**config.mk**
```make
export PLATFORM = ihp-sg13g2
export DESIGN_NAME = instruction_fetch
export DESIGN_NICKNAME = d
export VERILOG_FILES = /design/src/rtl/instruction_fetch_pkg.sv /design/src/rtl/fetch_buffer.sv /design/src/rtl/instruction_fetch.sv
export SDC_FILE = /design/constraint.sdc
export NUM_CORES = 1
export LEC_CHECK = 0
export ABC_AREA = 1
export BUFFER_PORTS_ARGS = -buffer_cell sg13g2_buf_2
export CORE_MARGIN = 30
export CORE_UTILIZATION = 44
export CTS_CLUSTER_DIAMETER = 150
export DETAILED_ROUTE_END_ITERATION = 8
export MAX_ROUTING_LAYER = Metal4
export PLACE_DENSITY = 0.73
export SLEW_MARGIN = 20
export SYNTH_ARGS = -nofsm -noshare
export SYNTH_HDL_FRONTEND = slang
export SYNTH_SLANG_ARGS = --single-unit
```
**constraint.sdc**
```tcl
create_clock -name clk -period 3.6 [get_ports clk]
set_input_delay 0.18 -clock clk [delete_from_list [all_inputs] [get_ports clk]]
set_output_delay 0.18 -clock clk [all_outputs]
set_load 0.005 [all_outputs]
```
**src/rtl/instruction_fetch_pkg.sv**
```systemverilog
// instruction_fetch_pkg: shared widths, reset PC, fetch state encoding and buffer entry type
package instruction_fetch_pkg;
  localparam int INSTR_WIDTH = 32;
  localparam logic [31:0] PC_STEP = 32'd4;
  localparam logic [31:0] DEFAULT_RESET_PC = 32'h0000_0000;
  typedef enum logic [1:0] {IDLE, FETCH, HOLD, DROP} fetch_state_t;
  typedef struct packed {
    logic [INSTR_WIDTH-1:0] word;
    logic [31:0] pc;
  } fetch_entry_t;
endpackage

```
**src/rtl/fetch_buffer.sv**
```systemverilog
// fetch_buffer: 2-entry FIFO of {word, pc}; entry 0 is always the head
module fetch_buffer import instruction_fetch_pkg::*; (
  input  logic         clk,
  input  logic         reset,
  input  logic         push,
  input  logic         pop,
  input  logic         clear,
  input  fetch_entry_t din,
  output fetch_entry_t head,
  output logic         full,
  output logic         empty,
  output logic [1:0]   count
);
  fetch_entry_t mem [2];
  logic pop_ok, push_ok, wr;
  assign empty = count == 2'd0;
  assign full = count == 2'd2;
  assign pop_ok = pop & !empty;
  assign push_ok = push & (!full | pop_ok);
  // slot the pushed word lands in once the pop has shifted the queue
  assign wr = count[0] ^ pop_ok;
  assign head = mem[0];
  always_ff @(posedge clk or posedge reset)
    if (reset) begin
      count <= '0;
      mem[0] <= '0;
      mem[1] <= '0;
    end else if (clear) begin
      count <= '0;
    end else begin
      if (pop_ok) mem[0] <= mem[1];
      if (push_ok) mem[wr] <= din;
      count <= count + {1'b0, push_ok} - {1'b0, pop_ok};
    end
endmodule

```
**src/rtl/instruction_fetch.sv**
```systemverilog
// instruction_fetch: single-outstanding-request fetch unit with branch redirect and 2-entry buffer
module instruction_fetch import instruction_fetch_pkg::*; #(
  parameter logic [31:0] RESET_PC = DEFAULT_RESET_PC,
  parameter int BUF_DEPTH = 2
) (
  input  logic                   clk,
  input  logic                   reset,
  output logic                   imemReq,
  output logic [31:0]            imemAddr,
  input  logic                   imemAck,
  input  logic [INSTR_WIDTH-1:0] imemData,
  input  logic                   branchTaken,
  input  logic [31:0]            branchTarget,
  output logic [INSTR_WIDTH-1:0] instruction,
  output logic [31:0]            instrPC,
  output logic                   instrValid,
  input  logic                   instrReady
);
  fetch_state_t state, state_n;
  logic [31:0] addr, addr_n, fetch_pc, pc_n, tgt;
  logic push, pop, full, empty;
  logic [1:0] count;
  logic [2:0] occ_push;
  fetch_entry_t entry, head;
  assign tgt = branchTarget & ~32'd3;
  assign pop = instrValid & instrReady;
  assign occ_push = {1'b0, count} + 3'd1 - {2'b0, pop};
  assign entry = '{word: imemData, pc: addr};
  always_comb begin
    state_n = state;
    addr_n = addr;
    pc_n = fetch_pc;
    push = 1'b0;
    case (state)
      IDLE: begin
        state_n = FETCH;
        addr_n = branchTaken ? tgt : addr;
        pc_n = addr_n;
      end
      FETCH: begin
        if (imemAck) begin
          push = !branchTaken;
          pc_n = branchTaken ? tgt : addr + PC_STEP;
          addr_n = pc_n;
          state_n = (branchTaken || occ_push < 3'(BUF_DEPTH)) ? FETCH : HOLD;
        end else if (branchTaken) begin
          state_n = DROP;
          pc_n = tgt;
        end
      end
      HOLD: begin
        state_n = (branchTaken || pop || !full) ? FETCH : HOLD;
        addr_n = branchTaken ? tgt : addr;
        pc_n = addr_n;
      end
      DROP: begin
        // the old address stays on the bus until its response is swallowed
        pc_n = branchTaken ? tgt : fetch_pc;
        state_n = imemAck ? FETCH : DROP;
        addr_n = imemAck ? pc_n : addr;
      end
      default: state_n = IDLE;
    endcase
  end
  always_ff @(posedge clk or posedge reset)
    if (reset) begin
      state <= IDLE;
      addr <= RESET_PC;
      fetch_pc <= RESET_PC;
    end else begin
      state <= state_n;
      addr <= addr_n;
      fetch_pc <= pc_n;
    end
  fetch_buffer u_buf (
    .clk   (clk),
    .reset (reset),
    .push  (push),
    .pop   (pop),
    .clear (branchTaken),
    .din   (entry),
    .head  (head),
    .full  (full),
    .empty (empty),
    .count (count)
  );
  assign imemReq = state == FETCH || state == DROP;
  assign imemAddr = addr;
  assign instrValid = !empty;
  assign instruction = head.word;
  assign instrPC = head.pc;
endmodule
```
==> results of run 1 <==
[cell type report]
cell class                      instances  area (um^2)  area share
Clock inverter                          4         21.8    0.000989
Timing Repair Buffer                  330         2980       0.135
Clock buffer                           49         1500      0.0683
Sequential cell                       196         9600       0.436
Multi-Input combinational cell        752         6610       0.300
Inverter                              239         1300      0.0592
[layer usage]
metal	wire length [um]	up-vias	global-route usage
Metal1	-	4913	-
Metal2	21800	4284	0.197
Metal3	19800	322	0.128
Metal4	1780	0	0.000558
Metal5	0	-	-
[per-stage QoR]
stage	hold WS [ns]	power (mW)	std cells	instance area [um^2]	setup WS, ns
floorplan	0.268	4.70	1332	18600	1.52
global placement	0.278	5.09	1486	20000	0.715
detailed placement	0.280	5.14	1486	20000	0.612
CTS	0.0000220	7.15	1569	22000	0.590
global route	0.0121	7.45	1570	22000	0.297
finish	0.0257	7.14	1570	22000	0.549
[cell usage after synthesis, drive strengths merged, types with 6 or more instances]
master,n
nor2,93
nand2,153
buf,145
inv,239
nor3,73
nand4,6
dfrbpq,196
a22oi,50
a21oi,151
nand3,31
a21o,17
o21ai,158
[logic make-up (layout without fill, tap and decap cells)]
logic type / Yosys count / count (layout) / share of synthesized area
simple gates: 372 / 372 / 0.160
flops: 196 / 196 / 0.515
compound gates: 380 / 380 / 0.194
buf+inv: 384 / 622 / 0.131
[registers in the layout (all words and copies together), names as in the netlist]
| name | count |
|---|---|
| fetch_pc | 32 |
| imemAddr | 32 |
| state | 2 |
| u_buf.count | 2 |
| u_buf.head | 64 |
| u_buf.mem | 64 |
[critical path, stage by stage, from the launching register on]
cell and delay (ns):
dfrbpq_1 0.27, inv_1 0.16, nor2_1 0.35, inv_1 0.11, nor2_1 0.34, inv_1 0.30
nor3_1 0.22, inv_1 0.09, o21ai_1 0.56, buf_2 0.27, buf_1 0.17, o21ai_1 0.09
[worst paths after layout]
check                      slack [ns]  cells past startpoint     startpoint        endpoint
min in group asynchronous        0.07                      2          reset  u_buf.head[62]
max                              0.55                     11       state[0]  u_buf.head[49]
max in group asynchronous        2.43                      6          reset    imemAddr[19]
min                              0.03                      3   imemData[24]   u_buf.mem[56]
max reg2reg                      0.55                     11       state[0]  u_buf.head[49]
min reg2reg                      0.29                      2  u_buf.mem[61]   u_buf.mem[61]
[repair_timing]
| action | CTS | global route |
|---|---|---|
| endpoints found under the hold margin | 52 | 1 |
| hold buffers | 30 | 1 |
| setup buffers | 0 | 0 |
| endpoints found under the setup margin | 0 | 0 |
[power groups by stage]
stage	Clock, mW	Sequential, mW	Combinational, mW
after global routing	2.10	4.08	1.26
after CTS	2.01	4.03	1.12
after floorplan	0	3.99	0.715
final	1.99	4.03	1.11
after global placement	0	4.03	1.06
after detailed placement	0	4.05	1.09
==> metrics.md, run 1 <==
| Metric | Value |
|---|---|
| Fmax | `approximately 0.33 GHz` |
| Syn Inst Count | `around 1300` |
| Crit Path Class | `flip-flop to flip-flop` |
| VDD IR-drop max | `about 8200 uV` |
| Slew margin rel. | `0.718` |
| Clk Latency, worst-skew pair | `0.38 ns` |
| Post-CTS resize count | `0` |
| Synth unique cells | `23` |
| Well tap count | `0` |
| Area growth, synth to finish | `18.1%` |
| Maximum fanout along the worst path | `8` |
| Worst path required time | `3.85 ns` |
| Reg power frac | `0.565` |
| Largest net degree at the start of global routing | `17` |
| Die W | `between 200 and 300 um` |
| Per-cell routed wire length | `27.6 um` |
| Leak Pwr | `1380 nW` |
| H-Tree Level Count | `5` |
| CTS tree | `done` |
| Kind of end point of the critical path | `flip-flop` |
| Deepest clock path buffer count | `3` |
| GP Congestion | `0.711` |
| Initial antenna violation count | `0` |
| P_int | `5.60 mW` |
| Total gr overflow | `0` |
| Pwr Density | `324 mW/mm^2` |
| DR vias/cell | `6.06` |
| Number of global-route vias before repair | `9411` |
| Max Cap Viol | `0` |
| Final WL | `43.4 mm` |
| Filler Cell Count | `2393` |
| Routed Antenna Nets | `0` |
| Worst Tran Pin Value | `0.707 ns` |
| Die Ht | `around 270 um` |
| Tmin final | `roughly 3 ns` |
| Mean post-synth cell area | `14.0 um^2` |
| First-pass GRT wire length | `65.1 mm` |
| Synth Cell Area | `roughly 0.019 mm^2` |
| Synth area leaders | `dfrbpq_1, o21ai_1, a21oi_1, inv_1, nand2_1` |
| Setup TNS | `0 ns` |
| Clock share of power | `0.279` |
| # nets final | `1637` |
| Register area share after synthesis | `0.515` |
| Worst-path clk slew | `0.03 ns` |
| Die area | `0.0707 mm^2` |
| WP data arrival | `around 3.3 ns` |
| Commonest cells after routing, fill and taps aside | `inv_1, dfrbpq_1, buf_2` |
| Core ar. | `~0.042 mm^2` |
| I/O pins | `~170` |
| Residual DRC | `0` |
| Synth warn | `1` |
| Final Hold Viols | `0` |
| Drt pass-1 iters | `5` |
| Failing checks | `fanout limit` |
| Pins Over Slew Limit | `0` |
| CTS root buf | `buf_8` |
| Sw Ratio | `0.215` |
| Number of diodes | `0` |
| Max Clock Skew | `0.0153 ns` |
| Inserted Clock Buffers | `49` |
| RSZ-0062 raised after global routing | `false` |
| DP HPWL | `33.1 mm` |
| Sink Count | `196` |
| Synthesized flop and latch total | `196` |
| Kind of start point of the critical path | `flip-flop` |
| Layout Utilization | `0.525` |
| Ys flop type | `dfrbpq_1` |
| Starting density of the core | `0.445` |
| Hold WC Path Type | `input port to flip-flop` |
| Area leader, netlist | `dfrbpq_1` |
| I/O Buffers | `164` |
| Top-area cell type share of the netlist area | `0.515` |
| Number of cell rows | `54` |
| Total track usage | `0.110` |
| Initial DRC Count | `around 650` |
| Via count of the routed design | `9519` |
| Max-fanout violation count | `1` |
| Commonest non-fill, non-tap cell in the layout | `inv_1` |
| Comb pwr share | `0.156` |
| Share of cells above drive strength 1 | `0.141` |
| Setup violators final | `0` |
| Outcome | `finished, violations left` |
| Net Sw Power | `1.53 mW` |
| Period Utilization, post-route | `0.848` |
| Post-Syn Nets | `1401` |
(Power assumes the default switching activity.)
==> run 2, diff against run 1 <==
Settings changed: PLACE_DENSITY 0.73 to 0.7.
Clock period 3.6 ns to 3.1 ns, I/O delays scaled along.
==> metrics.md, run 2 (synthesis results as in run 1) <==
| Metric | Value |
|---|---|
| Area of the multi-input gates | `0.00661 mm^2` |
| RSZ-0062 raised after global routing | `false` |
| Tmin final | `2.40 ns` |
| Starting density of the core | `0.445` |
| Fmax | `0.416 GHz` |
| Total track usage | `0.109` |
| Number of global-route vias before repair | `9481` |
| I/O pins | `167` |
| Well tap count | `0` |
| DP HPWL | `32.8 mm` |
| Number of diodes | `0` |
| Initial antenna violation count | `0` |
| Commonest cells after routing, fill and taps aside | `inv_1, dfrbpq_1, buf_2` |
| Fin Hold WS | `0.0489 ns` |
| WP data arrival | `2.65 ns` |
| Die W | `266 um` |
| I/O Buffers | `between 150 and 200` |
| Postcts setup bufs | `0` |
| H-Tree Level Count | `5` |
| CTS root buf | `buf_8` |
| Setup TNS | `0 ns` |
| First-pass GRT wire length | `about 65 mm` |
| Core ar. | `0.0419 mm^2` |
| Worst path required time | `3.35 ns` |
| Reg2reg path depth | `13` |
| Worst r2r dst | `fetch_pc[31]` |
| CP peak stage delay | `0.27 ns` |
| Worst-path clk slew | `0.03 ns` |
| Comb pwr share | `0.155` |
| Via count of the routed design | `~9500` |
| Critical-path cell list | `nand3_1 > nor3_2 > nand4_1 > nor3_2 > nand4_1 > nor3_2 > nand4_1 > nor3_2 > nand4_1 > nand2_1 > nand2_2 > nand2_1 > nand3_1` |
| Deepest clock path buffer count | `3` |
| Per-cell routed wire length | `between 20 and 30 um` |
| Clock share of power | `0.280` |
| Hold path cells | `3` |
| Layout Utilization | `0.527` |
| Max Clock Skew | `0.00744 ns` |
| Initial DRC Count | `618` |
| Area growth, synth to finish | `18.4%` |
| Crit-path leading delay family | `simple AND/OR/NAND/NOR gates` |
| Inserted Clock Buffers | `49` |
| Post-CTS resize count | `0` |
| Outcome | `finished, violations left` |
| Period Utilization, post-route | `0.775` |
| Hold Path End | `u_buf.count[1]` |
| Share of cells above drive strength 1 | `0.139` |
| Drt pass-1 iters | `5` |
| Kind of end point of the critical path | `flip-flop` |
| # nets final | `1646` |
| # hold bufs at CTS | `32` |
| Net Sw Power | `1.76 mW` |
| Die area | `0.0707 mm^2` |
| Reg power frac | `0.565` |
| Max-fanout violation count | `1` |
| Sink Count | `196` |
| Leak Pwr | `1370 nW` |
| Residual DRC | `0` |
| Commonest non-fill, non-tap cell in the layout | `inv_1` |
| Routed Antenna Nets | `0` |
| VDD IR-drop max | `4520 uV` |
| Hold WC Path Type | `input port to flip-flop` |
| Crit Path Class | `flip-flop to flip-flop` |
| Pwr Density | `375 mW/mm^2` |
| Final Hold Viols | `0` |
| CTS tree | `done` |
| Sw Ratio | `0.213` |
| DR vias/cell | `6.00` |
| Filler Cell Count | `approximately 2400` |
| Worst Tran Pin Value | `about 0.47 ns` |
| Hold wc startpoint | `instrReady` |
| Flip-flop and latch area | `~0.0096 mm^2` |
| Number of cell rows | `54` |
| Largest net degree at the start of global routing | `17` |
| Total gr overflow | `0` |
| Slew margin rel. | `0.812` |
| Worst r2r src | `imemAddr[3]` |
| Failing checks | `fanout limit` |
| P_int | `6.51 mW` |
| Kind of start point of the critical path | `flip-flop` |
| Pins Over Slew Limit | `0` |
| Setup violators final | `0` |
| Max Cap Viol | `0` |
| Die Ht | `266 um` |
| Clk Latency, worst-skew pair | `0.38 ns` |
| Maximum fanout along the worst path | `7` |
| GP Congestion | `roughly 0.7` |
| Final WL | `42.8 mm` |
| WP buf/inv | `0` |
| CP max stage cell | `dfrbpq_1` |
| Reg2reg setup slack | `about 0.7 ns` |
[run 2: cell types whose count changed in the layout (fill, tap and decap cells not counted)]
| cell | change |
|---|---|
| buf_2 | -3 |
| buf_1 | +11 |
| dlygate4sd3_1 | +1 |
[run 2: per-layer routing]
layer / routed length, um / track usage / up-vias
Metal5: 0 / - / -
Metal4: 1600 / 0.00254 / 0
Metal3: 19700 / 0.128 / 286
Metal2: 21500 / 0.193 / 4269
Metal1: - / - / 4912
[run 2: worst reg2reg max path: stages (launching register included)]
cell	delay (ns)
dfrbpq_1	0.27
nand3_1	0.21
nor3_2	0.12
nand4_1	0.27
nor3_2	0.16
nand4_1	0.20
nor3_2	0.17
nand4_1	0.20
nor3_2	0.22
nand4_1	0.23
nand2_1	0.08
nand2_2	0.05
nand2_1	0.04
nand3_1	0.06
[run 2: metrics by stage]
stage | cell area (um^2) | total power, mW | setup slack [ns] | std cells
detailed placement | 20000 | 5.96 | 0.719 | 1494
CTS | 22100 | 8.30 | 0.673 | 1579
finish | 22100 | 8.27 | 0.698 | 1579
floorplan | 18600 | 5.46 | 1.05 | 1332
global route | 22100 | 8.63 | 0.376 | 1579
global placement | 20000 | 5.91 | 0.748 | 1494
[run 2: power groups by stage]
stage / registers (mW) / logic [mW] / clock network [mW]
2_1_floorplan: 4.63 / 0.830 / 0
3_3_place_gp: 4.68 / 1.23 / 0
3_5_place_dp: 4.70 / 1.26 / 0
4_1_cts: 4.68 / 1.30 / 2.33
5_1_grt: 4.73 / 1.46 / 2.44
6_report: 4.68 / 1.28 / 2.32
[run 2: worst max-delay path by stage]
stage / from / endpoint / slack, ns / cells after the start
6_report: imemAddr[3] / fetch_pc[31] / 0.70 / 13
4_1_cts: imemAddr[3] / fetch_pc[31] / 0.67 / 13
3_3_place_gp: imemAddr[3] / imemAddr[29] / 0.75 / 13
2_1_floorplan: reset / fetch_pc[0] / 1.05 / 1
3_5_place_dp: imemAddr[3] / imemAddr[29] / 0.72 / 13
5_1_grt: imemAddr[3] / imemAddr[29] / 0.38 / 13
[run 2: cell type report]
cell class                      instances  area share
Multi-Input combinational cell        752       0.299
Clock buffer                           49      0.0681
Timing Repair Buffer                  339       0.138
Clock inverter                          4    0.000986
Sequential cell                       196       0.435
Inverter                              239      0.0590
==> run 3, diff against run 2 <==
Settings changed: ABC_AREA 1 to 0, PLACE_DENSITY 0.7 to 0.72.
Clock period 3.1 ns to 2.1 ns, I/O delays scaled along.
==> metrics.md, run 3 <==
| Metric | Value |
|---|---|
| Filler Cell Count | `2529` |
| Residual DRC | `0` |
| Slew margin rel. | `0.845` |
| Outcome | `finished, violations left` |
| Period Utilization, post-route | `0.820` |
| Number of cell rows | `56` |
| Via count of the routed design | `9543` |
| Synth unique cells | `34` |
| Fin Hold WS | `0.0330 ns` |
| Critical-path cell list | `and4_1 > nand4_1 > nor3_1 > mux2_1 > o21ai_1` |
| Post-Syn Nets | `1282` |
| Die area | `0.0747 mm^2` |
| Tmin final | `~1.7 ns` |
| DR vias/cell | `6.53` |
| Starting density of the core | `0.445` |
| Crit Path Class | `flip-flop to flip-flop` |
| Core ar. | `0.0450 mm^2` |
| Die W | `about 270 um` |
| DP HPWL | `36.5 mm` |
| Initial DRC Count | `around 530` |
| Placed cell count | `1371` |
| Top-area cell type share of the netlist area | `0.480` |
| Kind of end point of the critical path | `flip-flop` |
| CP peak stage delay | `0.36 ns` |
| GP Congestion | `0.695` |
| Post-route cell area | `0.0231 mm^2` |
| Largest net degree at the start of global routing | `17` |
| Area leader, netlist | `dfrbpq_1` |
| Layout Utilization | `0.514` |
| Worst path required time | `2.34 ns` |
| Kind of start point of the critical path | `flip-flop` |
| Most frequent cell after synthesis | `dfrbpq_1` |
| Ys flop type | `dfrbpq_1` |
| # nets final | `1528` |
| Leak Pwr | `roughly 1500 nW` |
| Maximum fanout along the worst path | `8` |
| Final Hold Viols | `0` |
| WP buf/inv | `0` |
| Pwr Density | `522 mW/mm^2` |
| Inserted Clock Buffers | `49` |
| Total track usage | `0.113` |
| Hold WC Path Type | `input port to flip-flop` |
| Failing checks | `fanout limit` |
| Die Ht | `273 um` |
| I/O pins | `about 170` |
| Per-cell routed wire length | `between 30 and 40 um` |
| Synthesized flop and latch total | `between 150 and 200` |
| VDD IR-drop max | `roughly 8700 uV` |
| Area growth, synth to finish | `15.6%` |
| Register area share after synthesis | `0.480` |
| Crit-path leading delay family | `simple AND/OR/NAND/NOR gates` |
| WP data arrival | `1.96 ns` |
| Placed Area | `between 0.02 and 0.025 mm^2` |
| Share of cells above drive strength 1 | `0.164` |
| Well tap count | `0` |
| I/O Buffers | `164` |
| Drt pass-1 iters | `5` |
| Number of diodes | `0` |
| Max Clock Skew | `0.00811 ns` |
| Number of global-route vias before repair | `~9700` |
| H-Tree Level Count | `5` |
| Synth Cell Area | `0.0200 mm^2` |
| Final WL | `around 47 mm` |
| Pins Over Slew Limit | `0` |
| Setup violators final | `0` |
| Fmax | `just under 0.6 GHz` |
| Synth warn | `1` |
| Max Cap Viol | `0` |
| CP max stage cell | `nand4_1` |
| RSZ-0062 raised after global routing | `false` |
| Setup TNS | `0 ns` |
| Syn Inst Count | `about 1200` |
| Commonest cells after routing, fill and taps aside | `dfrbpq_1, buf_2, buf_1` |
| Worst-path clk slew | `~0.030 ns` |
| Post-Layout Cell Count | `1461` |
| Routed Antenna Nets | `0` |
| Initial antenna violation count | `0` |
| Max-fanout violation count | `1` |
| Commonest non-fill, non-tap cell in the layout | `dfrbpq_1` |
| First-pass GRT wire length | `70.0 mm` |
| Mean post-synth cell area | `roughly 17 um^2` |
| # hold bufs at CTS | `37` |
| Synth area leaders | `dfrbpq_1, mux2_1, a21oi_1, o21ai_1, buf_1` |
| CTS root buf | `buf_8` |
| Clk Latency, worst-skew pair | `0.38 ns` |
| Total gr overflow | `0` |
| Worst Tran Pin Value | `between 0.3 and 0.4 ns` |
| Deepest clock path buffer count | `3` |
| Postcts setup bufs | `0` |
| Synth cell count leaders | `dfrbpq_1, a21oi_1, buf_1, o21ai_1, mux2_1` |
| CTS tree | `done` |
| Post-CTS resize count | `0` |
| Sink Count | `between 150 and 200` |
==> run 3: changes by cell type after synthesis, sizes merged, moves of 19 or more <==
cell / before / now
nor3: 73 / 23
nand2b: 2 / 22
a22oi: 50 / 12
nor2b: 4 / 60
buf: 145 / 176
a21oi: 151 / 132
inv: 239 / 35
mux2: 0 / 115
o21ai: 158 / 115
nand2: 153 / 103
==> run 3: cells by family (layout without fill, tap and decap cells) <==
| kind of cell | count (synthesis) | count (layout) | synth area share |
|---|---|---|---|
| simple gates | 396 | 396 | 0.171 |
| compound gates | 280 | 280 | 0.133 |
| buf+inv | 211 | 459 | 0.101 |
| flops | 196 | 196 | 0.480 |
| mux | 115 | 115 | 0.105 |
| xor+xnor | 15 | 15 | 0.0109 |
==> run 3: worst min-delay path, stage by stage <==
cell and delay (ns):
buf_2 0.06, mux2_1 0.09, a21oi_1 0.06, o21ai_1 0.03
==> run 3: layout make-up <==
type	count	area, um^2	area share
sequential	196	9600	0.415
clock inverter	4	21.8	0.000941
timing repair buffer	371	3430	0.148
clock buffer	49	1500	0.0650
multi-input combinational	806	8390	0.363
inverter	35	192	0.00831
==> run 3: metrics by stage <==
stage / worst slack (ns) / power [mW]
6_report: 0.378 / 12.1
5_1_grt: 0.267 / 12.5
4_1_cts: 0.412 / 12.1
3_5_place_dp: 0.433 / 8.62
3_3_place_gp: 0.503 / 8.56
2_1_floorplan: 0.0991 / 8.02
==> run 3: routing by layer <==
metal / routed length [um] / global-route usage
Metal2: 22900 / 0.197
Metal3: 22100 / 0.136
Metal4: 1900 / 0.00117
Metal5: 0 / -
==> run 3: power by group <==
| group | total [mW] | switching [mW] | internal [mW] |
|---|---|---|---|
| combinational | 2.03 | 1.03 | 0.991 |
| clock | 3.45 | 1.18 | 2.27 |
| sequential | 6.60 | 0.363 | 6.24 |
==> run 3: path summary, 6_finish.rpt <==
| path | endpoint | startpoint | slack (ns) | depth (start not counted) |
|---|---|---|---|---|
| max in group asynchronous | u_buf.mem[33] | reset | 1.36 | 5 |
| min in group asynchronous | u_buf.head[53] | reset | 0.14 | 3 |
| worst max register to register | imemAddr[22] | imemAddr[13] | 0.38 | 5 |
| worst max-delay path | imemAddr[22] | imemAddr[13] | 0.38 | 5 |
| worst min register to register | fetch_pc[1] | fetch_pc[1] | 0.31 | 2 |
| worst min-delay path | fetch_pc[10] | branchTarget[10] | 0.03 | 4 |
